## src/rtl/nonce_result_tx.sv

```systemverilog
// nonce_result_tx
// Collects winning nonces reported by HASHERS hasher cores, queues them in a
// FIFO and sends each one to the host byte link as a 10-byte frame:
//   SYNC_BYTE, nonce byte 0 .. byte 7 (little-endian), XOR of the 8 nonce bytes.
// The miner software resynchronises on SYNC_BYTE and applies the full target check.
//
// Ports:
//   clk, nRst       - clock, asynchronous active-low reset
//   GoodNonceFound  - per-core single-cycle found strobe
//   NonceIn         - per-core nonce, core i at [64*i +: 64], valid with its strobe
//   FlushReq        - discards every buffered result whose frame has not started
//   TxData, TxValid - byte toward the host link, held stable until accepted
//   TxReady         - host link accepts the presented byte
//   FifoLevel       - current FIFO occupancy
//   DropCount       - saturating count of results lost to holding-register collisions
module nonce_result_tx #(
    parameter int         HASHERS    = 1,
    parameter int         FIFO_DEPTH = 8,
    parameter logic [7:0] SYNC_BYTE  = 8'hAA
) (
    input  logic                        clk,
    input  logic                        nRst,
    input  logic [HASHERS-1:0]          GoodNonceFound,
    input  logic [64*HASHERS-1:0]       NonceIn,
    input  logic                        FlushReq,
    output logic [7:0]                  TxData,
    output logic                        TxValid,
    input  logic                        TxReady,
    output logic [$clog2(FIFO_DEPTH):0] FifoLevel,
    output logic [15:0]                 DropCount
);
    localparam int AW    = $clog2(FIFO_DEPTH);
    localparam int LVL_W = AW + 1;
    // A single core still needs a one-bit arbiter index
    localparam int IW    = (HASHERS > 1) ? $clog2(HASHERS) : 1;

    typedef enum logic [1:0] {
        S_IDLE = 2'd0,
        S_SYNC = 2'd1,
        S_DATA = 2'd2,
        S_CSUM = 2'd3
    } state_e;

    // Holding registers and arbitration
    logic [HASHERS-1:0]       pend_q, pend_d;
    logic [HASHERS-1:0][63:0] hold_q;
    logic [HASHERS-1:0]       cap_s;
    logic [HASHERS-1:0]       drop_s;
    logic [IW-1:0]            rr_q, rr_d;
    logic [IW-1:0]            win_s;
    logic                     any_pend_s;
    logic                     push_s;
    logic                     pop_s;

    // Drop counter
    logic [15:0] drop_q, drop_d;
    logic [4:0]  drop_cnt_s;
    logic [16:0] drop_sum_s;

    // FIFO
    logic [63:0]      mem_q [FIFO_DEPTH];
    logic [AW-1:0]    wr_q, rd_q;
    logic [LVL_W-1:0] cnt_q;
    logic             full_s, empty_s;

    // Transmit FSM
    state_e      state_q;
    logic [63:0] shift_q;
    logic [7:0]  csum_q;
    logic [2:0]  idx_q;
    logic [7:0]  tx_data_q;
    logic        tx_valid_q;

    assign full_s  = (cnt_q == LVL_W'(FIFO_DEPTH));
    assign empty_s = (cnt_q == '0);

    // A flush discards the push of this edge; a pop needs data and an idle transmitter
    assign push_s = any_pend_s && !full_s && !FlushReq;
    assign pop_s  = (state_q == S_IDLE) && !empty_s && !FlushReq;

    // Round-robin search: nearest pending core at or after the pointer wins
    always_comb begin : rr_search
        int idx;
        idx        = 0;
        win_s      = '0;
        any_pend_s = 1'b0;
        // Walk from farthest to nearest so the nearest pending core is written last
        for (int off = HASHERS - 1; off >= 0; off--) begin
            idx = int'(rr_q) + off;
            if (idx >= HASHERS) begin
                idx = idx - HASHERS;
            end else begin
                idx = idx;
            end
            if (pend_q[idx]) begin
                win_s      = IW'(idx);
                any_pend_s = 1'b1;
            end else begin
                any_pend_s = any_pend_s;
            end
        end
    end

    // Pointer moves past the winner after every push
    always_comb begin
        if (push_s) begin
            if (win_s == IW'(HASHERS - 1)) begin
                rr_d = '0;
            end else begin
                rr_d = win_s + IW'(1);
            end
        end else begin
            rr_d = rr_q;
        end
    end

    // Per-core holding register update: capture, clear on push, collision detect
    always_comb begin
        pend_d = pend_q;
        cap_s  = '0;
        drop_s = '0;
        for (int i = 0; i < HASHERS; i++) begin
            if (FlushReq) begin
                pend_d[i] = 1'b0;
            end else if (GoodNonceFound[i]) begin
                // A push out of this register on the same edge frees it for the new nonce
                if (pend_q[i] && !(push_s && (win_s == IW'(i)))) begin
                    drop_s[i] = 1'b1;
                end else begin
                    cap_s[i]  = 1'b1;
                    pend_d[i] = 1'b1;
                end
            end else if (push_s && (win_s == IW'(i))) begin
                pend_d[i] = 1'b0;
            end else begin
                pend_d[i] = pend_q[i];
            end
        end
    end

    // Saturating add of the number of cores that lost a result this edge
    always_comb begin
        drop_cnt_s = 5'd0;
        for (int i = 0; i < HASHERS; i++) begin
            drop_cnt_s = drop_cnt_s + 5'(drop_s[i]);
        end
        drop_sum_s = {1'b0, drop_q} + {12'd0, drop_cnt_s};
        if (drop_sum_s[16]) begin
            drop_d = 16'hFFFF;
        end else begin
            drop_d = drop_sum_s[15:0];
        end
    end

    // Holding registers, arbiter pointer and drop counter
    always_ff @(posedge clk or negedge nRst) begin
        if (!nRst) begin
            pend_q <= '0;
            hold_q <= '0;
            rr_q   <= '0;
            drop_q <= 16'd0;
        end else begin
            pend_q <= pend_d;
            rr_q   <= rr_d;
            drop_q <= drop_d;
            for (int i = 0; i < HASHERS; i++) begin
                if (cap_s[i]) begin
                    hold_q[i] <= NonceIn[64*i +: 64];
                end
            end
        end
    end

    // Result FIFO storage and pointers; level is unchanged on simultaneous push and pop
    always_ff @(posedge clk or negedge nRst) begin
        if (!nRst) begin
            for (int i = 0; i < FIFO_DEPTH; i++) begin
                mem_q[i] <= 64'd0;
            end
            wr_q  <= '0;
            rd_q  <= '0;
            cnt_q <= '0;
        end else if (FlushReq) begin
            wr_q  <= '0;
            rd_q  <= '0;
            cnt_q <= '0;
        end else begin
            if (push_s) begin
                mem_q[wr_q] <= hold_q[win_s];
                wr_q        <= wr_q + AW'(1);
            end
            if (pop_s) begin
                rd_q <= rd_q + AW'(1);
            end
            case ({push_s, pop_s})
                2'b10:   cnt_q <= cnt_q + LVL_W'(1);
                2'b01:   cnt_q <= cnt_q - LVL_W'(1);
                default: cnt_q <= cnt_q;
            endcase
        end
    end

    // Frame transmitter; TxValid stays high from SYNC through CSUM, so a handshake is TxReady
    always_ff @(posedge clk or negedge nRst) begin
        if (!nRst) begin
            state_q    <= S_IDLE;
            shift_q    <= 64'd0;
            csum_q     <= 8'd0;
            idx_q      <= 3'd0;
            tx_data_q  <= 8'd0;
            tx_valid_q <= 1'b0;
        end else begin
            case (state_q)
                S_IDLE: begin
                    if (pop_s) begin
                        shift_q    <= mem_q[rd_q];
                        csum_q     <= 8'd0;
                        tx_data_q  <= SYNC_BYTE;
                        tx_valid_q <= 1'b1;
                        state_q    <= S_SYNC;
                    end
                end
                S_SYNC: begin
                    if (TxReady) begin
                        idx_q     <= 3'd0;
                        tx_data_q <= shift_q[7:0];
                        state_q   <= S_DATA;
                    end
                end
                S_DATA: begin
                    if (TxReady) begin
                        csum_q  <= csum_q ^ shift_q[7:0];
                        shift_q <= {8'd0, shift_q[63:8]};
                        idx_q   <= idx_q + 3'd1;
                        if (idx_q == 3'd7) begin
                            // Last nonce byte accepted: present the finished checksum
                            tx_data_q <= csum_q ^ shift_q[7:0];
                            state_q   <= S_CSUM;
                        end else begin
                            tx_data_q <= shift_q[15:8];
                        end
                    end
                end
                S_CSUM: begin
                    if (TxReady) begin
                        tx_data_q  <= 8'd0;
                        tx_valid_q <= 1'b0;
                        state_q    <= S_IDLE;
                    end
                end
                default: begin
                    tx_data_q  <= 8'd0;
                    tx_valid_q <= 1'b0;
                    state_q    <= S_IDLE;
                end
            endcase
        end
    end

    assign TxData    = tx_data_q;
    assign TxValid   = tx_valid_q;
    assign FifoLevel = cnt_q;
    assign DropCount = drop_q;

endmodule
```

## config.mk

```make
export PLATFORM = asap7
export DESIGN_NAME = nonce_result_tx
export DESIGN_NICKNAME = d
export VERILOG_FILES = /design/src/rtl/nonce_result_tx.sv
export SDC_FILE = /design/constraint.sdc
export NUM_CORES = 1
export LEC_CHECK = 0
export BUFFER_PORTS_ARGS = -buffer_cell BUFx2_ASAP7_75t_R
export CAP_MARGIN = 20
export CORE_ASPECT_RATIO = 0.75
export CORE_MARGIN = 1
export CORE_UTILIZATION = 25
export CORNER = BC
export DETAILED_ROUTE_END_ITERATION = 6
export PLACE_DENSITY = 0.4
export SETUP_SLACK_MARGIN = 40.0
export SLEW_MARGIN = 20
export SYNTH_ARGS = -nofsm -noshare
export SYNTH_HDL_FRONTEND = slang
export SYNTH_SLANG_ARGS = --single-unit
export TNS_END_PERCENT = 10
```

## constraint.sdc

```tcl
# times in ps, capacitances in fF
create_clock -name clk -period 870 [get_ports clk]
set_clock_uncertainty 5 [all_clocks]
set_input_delay 87 -clock clk [delete_from_list [all_inputs] [get_ports clk]]
set_output_delay 87 -clock clk [all_outputs]
set_load 2 [all_outputs]
```

==> results of run 1 <==
==> power breakdown <==
group / internal, µW / switching (µW)
clock: 731 / 453
sequential: 1440 / 249
combinational: 641 / 716
==> synth_stat cells, types with 17 or more instances <==
library cell	instances	area (µm²)
OA22x2_ASAP7_75t_R	94	13.7
OA21x2_ASAP7_75t_R	83	8.47
NAND2x1_ASAP7_75t_R	41	3.59
BUFx3_ASAP7_75t_R	29	2.54
DFFASRHQNx1_ASAP7_75t_R	689	261
AOI22x1_ASAP7_75t_R	53	7.73
INVx1_ASAP7_75t_R	89	3.89
AND2x2_ASAP7_75t_R	696	60.9
AOI21x1_ASAP7_75t_R	506	59.0
BUFx2_ASAP7_75t_R	291	21.2
OAI22x1_ASAP7_75t_R	18	2.62
OA211x2_ASAP7_75t_R	23	2.68
AND3x1_ASAP7_75t_R	74	6.47
OR3x1_ASAP7_75t_R	44	3.85
NOR2x1_ASAP7_75t_R	72	6.30
OR4x1_ASAP7_75t_R	17	1.74
AO21x1_ASAP7_75t_R	392	34.3
==> layout by cell type (no fill, tap or decap), types with 14 or more instances in the layout <==
cell type | Yosys | layout
AOI22x1_ASAP7_75t_R | 53 | 53
AO21x1_ASAP7_75t_R | 392 | 392
AND2x2_ASAP7_75t_R | 696 | 696
DFFASRHQNx1_ASAP7_75t_R | 689 | 689
AOI21x1_ASAP7_75t_R | 506 | 506
INVx1_ASAP7_75t_R | 89 | 88
NOR2x1_ASAP7_75t_R | 72 | 71
TIEHIx1_ASAP7_75t_R | 1 | 689
OA21x2_ASAP7_75t_R | 83 | 83
BUFx2_ASAP7_75t_R | 291 | 102
NAND2x1_ASAP7_75t_R | 41 | 37
BUFx24_ASAP7_75t_R | 0 | 36
OAI21x1_ASAP7_75t_R | 15 | 15
OR4x1_ASAP7_75t_R | 17 | 14
AND3x1_ASAP7_75t_R | 74 | 69
OR3x1_ASAP7_75t_R | 44 | 40
OA211x2_ASAP7_75t_R | 23 | 23
BUFx3_ASAP7_75t_R | 29 | 29
OAI22x1_ASAP7_75t_R | 18 | 18
OA22x2_ASAP7_75t_R | 94 | 94
==> registers in the layout (all words and copies together), names as in the netlist <==
signal and count:
state_q 2, wr_q 3, shift_q 64, mem_q 512, rd_q 3, pend_q 1
idx_q 3, hold_q 64, TxValid 1, TxData 8, FifoLevel 4, csum_q 8
DropCount 16
==> logic make-up (layout without fill, tap and decap cells) <==
logic type / Yosys count / in the layout
AOI/OAI and AO/OA: 1211 / 1211
xor gates and xnor gates: 8 / 8
adders and majority gates: 2 / 2
buffers and inverters: 417 / 300
DFF: 689 / 689
other: 1 / 689
and+or+nand+nor: 973 / 973
==> cell type report <==
class | instances | share of cell area
tie cells | 689 | 0.0534
repair buffers | 141 | 0.0223
clock buffers | 63 | 0.0378
flip-flops and latches | 689 | 0.463
inverters | 89 | 0.00695
well taps | 434 | 0.0224
multi-input cells | 2194 | 0.393
clock inverters | 7 | 0.00106
==> path summary, 6_finish.rpt <==
| path | to | slack [ps] | cells past startpoint | from |
|---|---|---|---|---|
| max in group asynchronous | mem_q[172] | 630 | 4 | nRst |
| setup / recovery | mem_q[166] | 410 | 7 | FifoLevel[0] |
| hold / removal | hold_q[55] | 19 | 2 | NonceIn[55] |
| hold reg to reg | mem_q[244] | 33 | 1 | mem_q[244] |
| setup reg to reg | mem_q[166] | 410 | 7 | FifoLevel[0] |
| min in group asynchronous | mem_q[73] | 19 | 1 | nRst |
==> per-stage QoR <==
step | worst slack [ps] | cells
finish | 410 | 4306
global route | 398 | 4306
global placement | 393 | 4232
detailed placement | 390 | 4232
CTS | 425 | 4302
floorplan | 544 | 3989
==> metal layers <==
metal | vias to the layer above | global-route usage
M5 | 0 | 0.0105
M6 | 0 | 0
M3 | 1125 | 0.137
M2 | 20200 | 0.198
M7 | - | 0
M4 | 136 | 0.0115
M1 | 11500 | -
==> metrics.md, run 1 <==
| Metric | Value |
|---|---|
| Final worst path period need | 460 ps |
| First-pass GRT wire length | 20000 µm |
| Total number of vias | 33.0k |
| Routed length per placed instance | 3.21 µm |
| Leakage | 0.324 µW |
| Post-synthesis compound-gate area fraction | 0.262 |
| Clock Sink Count | 689 |
| Fraction of the yosys area taken by sequential cells | 0.511 |
| Largest net degree at the start of global routing | 127 |
| Total negative slack | 0 ps |
| Sequential standard cell area | 261 µm² |
| Xor/xnor share of the synthesized area | 0.00251 |
| PnR Total Power | 4230 µW |
| H-tree Lvls | 2 |
| CP Cell Sequence | NAND3x2 > OA211x2 > BUFx3 > AND3x2 > BUFx3 > AND2x2 > AOI21x1 |
| Avg Cell Area, Syn | 0.155 µm² |
| Cell Area, Placed | 541 µm² |
| Area growth from synthesis to final layout | 10.4% |
| Final hold violations | 0 |
| Post-cts gate resize count | 0 |
| Status | finished, final reports clean |
| Fillers | 9133 |
| Clk slew on worst S/H paths | 17 ps |
| Area occupied by multi-input gates | 222 µm² |
| Port buffer count | 97 |
| Synth Register Bits | 689 |
| Postcts setup bufs | 0 |
| Num rows | 144 |
| Detailed-route DRC error count | 0 |
| Ant diodes | 0 |
| Required @ worst endpoint | 923 ps |
| Num ports | 98 |
| Wire length reported by the detailed router | 13800 µm |
| Adder and majority gate portion of the synthesized area | 0.000798 |
| Max Root-Sink Buffers | 3 |
| Largest family of logic cells by synthesized area | compound AO/OA/AOI/OAI gates |
| Count of max-cap constraint violations | 0 |
| Final layout net count | 3914 |
| Top Family by Delay on Critical Path | simple AND/OR/NAND/NOR gates |
| HPWL after DPL | 7900 µm |
| Unrepaired setup endpoints after global routing | no |
| DRC violation total after the first TritonRoute iteration | 657 |
| Routed length on M3 | 6290 µm |
| Worst skew pair latency | 72 ps |
| Number of warnings reported in the yosys synthesis log | 1 |
| Crit path arrival time | 512 ps |
| Routability congestion estimate | 0.536 |
| Antenna viol nets, final | 0 |
| Final core area utilization | 0.278 |
| Worst path buffer plus inverter count | 2 |
| Clock buffer count from CTS | 39 |
| Sort of element at the end of the critical path | flop |
| Slew Limit Headroom | 0.252 |
| Number of global-route vias before repair | 29.3k |
| Most common cell on crit path | BUFx3_ASAP7_75t_R |
| Gate Count Post-Synth | 3301 |
| Final setup violation count | 0 |
| Longest individual stage delay on the worst path | 67 ps |
| Final Max Tran Viols | 0 |
| Final standard cell area without fillers | 565 µm² |
| Die boundary height | 41.2 µm |
| Crit path kind | reg2reg |
| Total global-route track usage | 0.0728 |
| Clock root cell | BUFx16f_ASAP7_75t_R |
| Uppermost layer routed | M5 |
| Worst-case vdd ir drop | 2480 µV |
| Most used flip-flop cell after synthesis | DFFASRHQNx1_ASAP7_75t_R |
| First-pass iteration count of the detailed router | 4 |
| Post-detailed-route via-to-cell ratio | 7.67 |
| Effective utilization at floorplan | 0.252 |
| M2 WL | 6650 µm |
| Hold_ws | 18.6 ps |
| Type of the most critical hold path | in2reg |
| Worst Tran Pin Value | 239 ps |
| TritonCTS clock tree | done |
| Worst path slowest cell | OA211x2_ASAP7_75t_R |
| Areal power density over the cells | 7490 nW/µm² |
| Total gr overflow | 0 |
| Highest net fanout along the worst path | 39 |
| Critical Path Start Type | flop |
| Full die area | 2230 µm² |
| Core outline area | 2030 µm² |
| Hold_buf cts | 0 |
| Max Clock Freq | 2180 MHz |
| Horizontal die dimension | 54.2 µm |
| Async SR Flop Fraction | 1.00 |
| Proportion of layout cells with a drive suffix above 1 | 0.297 |
| Total standard cell area after synthesis | 511 µm² |
| Routed length on M4 | 647 µm |
| Simple-gate share of the synthesized area | 0.168 |
| Share of the clock period used by the worst path after layout | 0.528 |
| Count of unique library cells instantiated by Yosys | 32 |
(Power assumes the default switching activity.)
==> run 2, diff against run 1 <==
--- a/config.mk
+++ b/config.mk
@@ -12,7 +12,7 @@
 export CORE_UTILIZATION = 25
 export CORNER = BC
 export DETAILED_ROUTE_END_ITERATION = 6
-export PLACE_DENSITY = 0.4
+export PLACE_DENSITY = 0.41
 export SETUP_SLACK_MARGIN = 40.0
 export SLEW_MARGIN = 20
 export SYNTH_ARGS = -nofsm -noshare
==> constraint.sdc (replaced) <==
# times in ps, capacitances in fF
create_clock -name clk -period 395 [get_ports clk]
set_clock_uncertainty 5 [all_clocks]
set_input_delay 39.5 -clock clk [delete_from_list [all_inputs] [get_ports clk]]
set_output_delay 39.5 -clock clk [all_outputs]
set_load 2 [all_outputs]
==> metrics.md, run 2 (synthesized netlist as in run 1, its figures left out) <==
| Metric | Value |
|---|---|
| Status | finished, final reports clean |
| Most frequent standard cell in the layout excluding fill and tap cells | AND2x2_ASAP7_75t_R |
| Clock Sink Count | 689 (unchanged) |
| Area occupied by multi-input gates | 222 µm² (unchanged) |
| Total number of vias | 34.8k (+5.5%) |
| First-pass iteration count of the detailed router | 6 (+2) |
| Clock buffer count from CTS | 39 (unchanged) |
| Registers with the most flip-flops | mem_q (512), hold_q (64), shift_q (64) |
| Postcts setup bufs | 0 (unchanged) |
| Share of the clock period used by the worst path after layout | 0.814 (+0.286) |
| Areal power density over the cells | 15900 nW/µm² (+110%) |
| Largest net degree at the start of global routing | 92 (-28%) |
| Total negative slack | 0 ps (unchanged) |
| Area growth from synthesis to final layout | 15.7% |
| HPWL after DPL | 9000 µm (+14%) |
| Capturing point of the worst reg2reg path | shift_q[42] |
| First-pass GRT wire length | 21100 µm (+5.7%) |
| Total gr overflow | 0 (unchanged) |
| PnR Total Power | 9400 µW (+120%) |
| Worst skew pair latency | 74 ps (+2 ps) |
| Max Clock Freq | 3110 MHz (+43%) |
| Final setup violation count | 0 (unchanged) |
| Worst-case vdd ir drop | 6860 µV (+180%) |
| Port buffer count | 97 (unchanged) |
| Ant diodes | 0 (unchanged) |
| Crit path kind | reg2reg |
| Cells on worst reg2reg path | 6 (-1) |
| Critical Path Start Type | flop |
| Routed length per placed instance | 3.14 µm (-2.2%) |
| Flop2flop setup slack | 73 ps (-337 ps) |
| Register bank with the most flops | mem_q |
| Placed insts | 4309 (+1.8%) |
| Final layout net count | 4259 (+8.8%) |
| Detailed-route DRC error count | 0 (unchanged) |
| R2R Path Start | state_q[0] |
| Num rows | 144 (unchanged) |
| Highest net fanout along the worst path | 18 (-54%) |
| Type of the most critical hold path | in2async |
| Required @ worst endpoint | 443 ps (-480 ps) |
| Final hold violations | 0 (unchanged) |
| Worst setup slack after layout | 73.4 ps (-337 ps) |
| Max FFs per register | 512 (unchanged) |
| Worst Tran Pin Value | 216 ps (-23.6 ps) |
| Count of max-cap constraint violations | 0 (unchanged) |
| Unrepaired setup endpoints after global routing | no |
| Number of global-route vias before repair | 30.9k (+5.5%) |
| Clock root cell | BUFx16f_ASAP7_75t_R |
| Slew Limit Headroom | 0.326 (+0.0739) |
| Crit path arrival time | 369 ps (-143 ps) |
| Final core area utilization | 0.292 (+0.0133) |
| H-tree Lvls | 2 (unchanged) |
| Final worst path period need | 322 ps (-138 ps) |
| Worst setup slack after placement | 79.2 ps (-310 ps) |
| Leakage | 0.347 µW (+6.9%) |
| Sort of element at the end of the critical path | flop |
| Core outline area | 2030 µm² (unchanged) |
| Final Max Tran Viols | 0 (unchanged) |
| DRC violation total after the first TritonRoute iteration | 758 (+15%) |
| Most frequent cells in the layout | AND2x2_ASAP7_75t_R (696), DFFASRHQNx1_ASAP7_75t_R (689), TIEHIx1_ASAP7_75t_R (689) |
| Effective utilization at floorplan | 0.252 (unchanged) |
| Post-detailed-route via-to-cell ratio | 7.49 (-2.3%) |
| Fillers | 9480 (+3.8%) |
| Clk slew on worst S/H paths | 14 ps (-3 ps) |
| Max Root-Sink Buffers | 3 (unchanged) |
| Wire length reported by the detailed router | 14600 µm (+5.6%) |
| Non-filler instance count after layout | 4651 (+8.0%) |
| TritonCTS clock tree | done |
| Die boundary height | 41.2 µm (unchanged) |
| Routability congestion estimate | 0.541 (+1.0%) |
| Total global-route track usage | 0.0775 (+0.00469) |
| Antenna viol nets, final | 0 (unchanged) |
| Full die area | 2230 µm² (unchanged) |
| Horizontal die dimension | 54.2 µm (unchanged) |
| Num ports | 98 (unchanged) |
| Sequential standard cell area | 261 µm² (unchanged) |
| Proportion of layout cells with a drive suffix above 1 | 0.355 (+0.0575) |
==> run 2: cell types whose count changed in the layout (fill, tap and decap cells not counted), sizes merged <==
cell / previous run / this run
BUF: 204 / 547
INV: 96 / 98
==> run 2: worst max-delay path by stage <==
stage	from	end	slack (ps)
2_1_floorplan	FifoLevel[0]	FifoLevel[3]	84
3_3_place_gp	state_q[0]	FifoLevel[3]	82
3_5_place_dp	state_q[0]	shift_q[42]	79
4_1_cts	state_q[0]	shift_q[43]	71
5_1_grt	state_q[0]	shift_q[43]	57
6_report	state_q[0]	shift_q[42]	73
==> run 2: report_power, final <==
part           switching, µW  total [µW]  internal (µW)  leakage (µW)
combinational           1610        3120           1510         0.238
clock                   1000        2570           1560        0.0216
sequential               554        3720           3160        0.0864
==> run 2: worst max-delay path: stages, from the launching register on <==
cell,delay [ps]
DFFASRHQNx1_ASAP7_75t_R,69
NAND2x1_ASAP7_75t_R,35
NOR3x1_ASAP7_75t_R,41
AO21x1_ASAP7_75t_R,62
BUFx3_ASAP7_75t_R,42
OA21x2_ASAP7_75t_R,19
AOI22x1_ASAP7_75t_R,10
==> run 2: timing repair <==
item | 4_1_cts | 5_1_grt
resized for setup | 0 | 0
hold buffers | 270 | 0
endpoints found under the hold margin | 183 | 0
==> run 2: stage by stage <==
stage               hold slack, ps  instance area, µm²
floorplan                     17.6                 542
global placement              32.9                 550
detailed placement            33.1                 550
CTS                           3.30                 591
global route                  1.34                 592
finish                        8.26                 592
==> run 2: layout make-up <==
| type | count | area share |
|---|---|---|
| Sequential cell | 689 | 0.442 |
| Multi-Input combinational cell | 2194 | 0.375 |
| Timing Repair Buffer | 486 | 0.0678 |
| Tie cell | 689 | 0.0509 |
| Clock buffer | 61 | 0.0350 |
| Tap cell | 434 | 0.0214 |
| Inverter | 89 | 0.00663 |
| Clock inverter | 9 | 0.00126 |
==> run 2: layer usage <==
layer | up-vias | wire length (µm) | track usage
M2 | 21300 | 7060 | 0.212
M3 | 1186 | 6750 | 0.149
M4 | 138 | 634 | 0.0100
M1 | 12200 | - | -
M7 | - | 0 | 0
M6 | 0 | 0 | 0
M5 | 0 | 175 | 0.00809
==> run 3, diff against run 2 <==
==> constraint.sdc (replaced) <==
# times in ps, capacitances in fF
create_clock -name clk -period 260 [get_ports clk]
set_clock_uncertainty 5 [all_clocks]
set_input_delay 26 -clock clk [delete_from_list [all_inputs] [get_ports clk]]
set_output_delay 26 -clock clk [all_outputs]
set_load 2 [all_outputs]
==> metrics.md, run 3 (synthesized netlist as in run 1, its figures left out) <==
| Metric | Value |
|---|---|
| Ant diodes | 0 (unchanged) |
| Total number of vias | 36.4k (+4.6%) |
| Final Max Tran Viols | 0 (unchanged) |
| Top Family by Delay on Critical Path | simple AND/OR/NAND/NOR gates |
| Fillers | 9532 (+0.55%) |
| Destination of the worst hold path | FifoLevel[1] |
| Wire length reported by the detailed router | 15500 µm (+6.2%) |
| Core outline area | 2030 µm² (unchanged) |
| First-pass iteration count of the detailed router | 4 (-2) |
| Largest net degree at the start of global routing | 88 (-4.3%) |
| Most common cell on crit path | BUFx3_ASAP7_75t_R |
| First-pass GRT wire length | 21600 µm (+2.2%) |
| Leakage | 0.410 µW (+18%) |
| Clock Sink Count | 689 (unchanged) |
| Clk slew on worst S/H paths | 15 ps (about the same) |
| Share of the clock period used by the worst path after layout | 1.00 (+0.188) |
| Effective utilization at floorplan | 0.252 (unchanged) |
| Worst skew pair latency | 76 ps (about the same) |
| Highest net fanout along the worst path | 21 (+3) |
| Critical Path Start Type | flop |
| Sequential standard cell area | 261 µm² (unchanged) |
| Num rows | 144 (unchanged) |
| H-tree Lvls | 2 (unchanged) |
| Unrepaired setup endpoints after global routing | yes |
| Die boundary height | 41.2 µm (unchanged) |
| Final setup violation count | 1 (+1) |
| Worst Hold Path Cells | 6 |
| Horizontal die dimension | 54.2 µm (unchanged) |
| Longest individual stage delay on the worst path | 47 ps (-23 ps) |
| Slew Limit Headroom | 0.277 (-0.0490) |
| Num ports | 98 (unchanged) |
| Required @ worst endpoint | 310 ps (-132 ps) |
| Worst path buffer plus inverter count | 3 (+2) |
| Non-filler instance count after layout | 4865 (+4.6%) |
| Final worst path period need | 261 ps (-61.0 ps) |
| Status | complete, but fails checks |
| PnR Total Power | 14600 µW (+56%) |
| Full die area | 2230 µm² (unchanged) |
| Detailed-route DRC error count | 0 (unchanged) |
| Worst setup slack after layout | -0.553 ps (-74.0 ps) |
| Total gr overflow | 0 (unchanged) |
| Sort of element at the end of the critical path | flop |
| Register bank with the most flops | mem_q |
| Registers with the most flip-flops | mem_q (512), hold_q (64), shift_q (64) |
| Port buffer count | 97 (unchanged) |
| Final layout net count | 4472 (+5.0%) |
| Type of the most critical hold path | in2reg |
| Capturing point of the worst reg2reg path | mem_q[318] |
| Crit path arrival time | 311 ps (-58 ps) |
| Clock root cell | BUFx16f_ASAP7_75t_R |
| Clock buffer count from CTS | 40 (+2.6%) |
| Worst path slowest cell | DFFASRHQNx1_ASAP7_75t_R |
| Crit path kind | reg2reg |
| Cells on worst reg2reg path | 8 (+2) |
| Flop2flop setup slack | -0.6 ps (-74 ps) |
| TritonCTS clock tree | done |
| Max Clock Freq | 3840 MHz (+23%) |
| Count of max-cap constraint violations | 0 (unchanged) |
| Worst hold path startpoint | FlushReq |
| Placed insts | 4383 (+1.7%) |
| Routed length per placed instance | 3.19 µm (+1.6%) |
| Max Root-Sink Buffers | 3 (unchanged) |
| Number of global-route vias before repair | 31.5k (+1.9%) |
| Worst-case vdd ir drop | 8070 µV (+18%) |
| Post-detailed-route via-to-cell ratio | 7.49 (about the same) |
| Final hold violations | 0 (unchanged) |
| Proportion of layout cells with a drive suffix above 1 | 0.392 (+0.0375) |
| Max FFs per register | 512 (unchanged) |
| Area occupied by multi-input gates | 236 µm² (+6.1%) |
| Routability congestion estimate | 0.540 (-0.11%) |
| Areal power density over the cells | 23000 nW/µm² (+45%) |
| Hold_ws | 13.7 ps (+5.48 ps) |
| Final core area utilization | 0.314 (+0.0221) |
| HPWL after DPL | 9460 µm (+5.1%) |
| DRC violation total after the first TritonRoute iteration | 718 (-5.3%) |
| Worst Tran Pin Value | 232 ps (+15.7 ps) |
| R2R Path Start | FifoLevel[2] |
| Antenna viol nets, final | 0 (unchanged) |
| Most frequent cells in the layout | DFFASRHQNx1_ASAP7_75t_R (689), TIEHIx1_ASAP7_75t_R (689), AOI21x1_ASAP7_75t_R (506) |
| Total global-route track usage | 0.0796 (+0.00204) |
| Area growth from synthesis to final layout | 24.5% |
| CP Cell Sequence | BUFx3 > NAND3x2 > OAI21x1 > BUFx3 > OR4x2 > BUFx24 > NAND2x2 > OA21x2 |
| Violations in the final reports | setup timing |
[run 3: cell count changes in the layout (fill, tap and decap cells not counted), sizes merged]
cell | previous run | this run
BUF | 547 | 753
INV | 98 | 104
OR3 | 44 | 45
CKINVDC | 0 | 1
[run 3: cell type report]
| cell class | count | area share |
|---|---|---|
| inverters | 89 | 0.00623 |
| clock buffers | 56 | 0.0310 |
| clock inverters | 16 | 0.00257 |
| multi-input cells | 2195 | 0.370 |
| well taps | 434 | 0.0199 |
| tie cells | 689 | 0.0473 |
| flip-flops and latches | 689 | 0.410 |
| repair buffers | 697 | 0.112 |
[run 3: how the worst max path moves through the flow]
stage	start	endpoint	slack, ps	depth (start not counted)
after floorplan	FifoLevel[0]	FifoLevel[3]	-32	11
after CTS	FifoLevel[2]	FifoLevel[3]	10	11
after global routing	FifoLevel[2]	mem_q[318]	-6	8
final	FifoLevel[2]	mem_q[318]	-0.6	8
after detailed placement	FifoLevel[0]	shift_q[15]	0.4	7
after global placement	FifoLevel[0]	shift_q[45]	1	7
[run 3: worst reg2reg max path: stages, from the launching register on]
cell,delay (ps)
DFFASRHQNx1_ASAP7_75t_R,47
BUFx3_ASAP7_75t_R,20
NAND3x2_ASAP7_75t_R,11
OAI21x1_ASAP7_75t_R,14
BUFx3_ASAP7_75t_R,20
OR4x2_ASAP7_75t_R,41
BUFx24_ASAP7_75t_R,25
NAND2x2_ASAP7_75t_R,43
OA21x2_ASAP7_75t_R,18
[run 3: per-stage QoR]
step / area (µm²) / setup slack [ps] / TNS, ps
6_report: 637 / -0.553 / -0.553
5_1_grt: 637 / -5.54 / -46.0
4_1_cts: 608 / 10.1 / 0
3_5_place_dp: 561 / 0.391 / 0
3_3_place_gp: 561 / 1.03 / 0
2_1_floorplan: 543 / -32.2 / -34.4
[run 3: repair_timing]
item,4_1_cts,5_1_grt
resized for setup,11,378
cloned,2,17
endpoints found under the setup margin,586,663
pin swaps,12,182
hold endpoints to repair,482,0
setup buffers,7,49
hold buffers,335,0
[run 3: layer usage]
layer / vias up / routed length, µm / track usage / part of all wire
M1: 12700 / - / - / -
M5: 0 / 198 / 0.00876 / 0.013
M7: - / 0 / 0 / 0
M2: 22200 / 7170 / 0.212 / 0.46
M6: 0 / 0 / 0 / 0
M4: 163 / 862 / 0.0124 / 0.055
M3: 1380 / 7300 / 0.155 / 0.47
[run 3: power breakdown]
group / internal, µW / switching [µW] / total [µW]
combinational: 2530 / 2580 / 5110
sequential: 4800 / 856 / 5660
clock: 2290 / 1580 / 3870
total: 9630 / 5020 / 14600
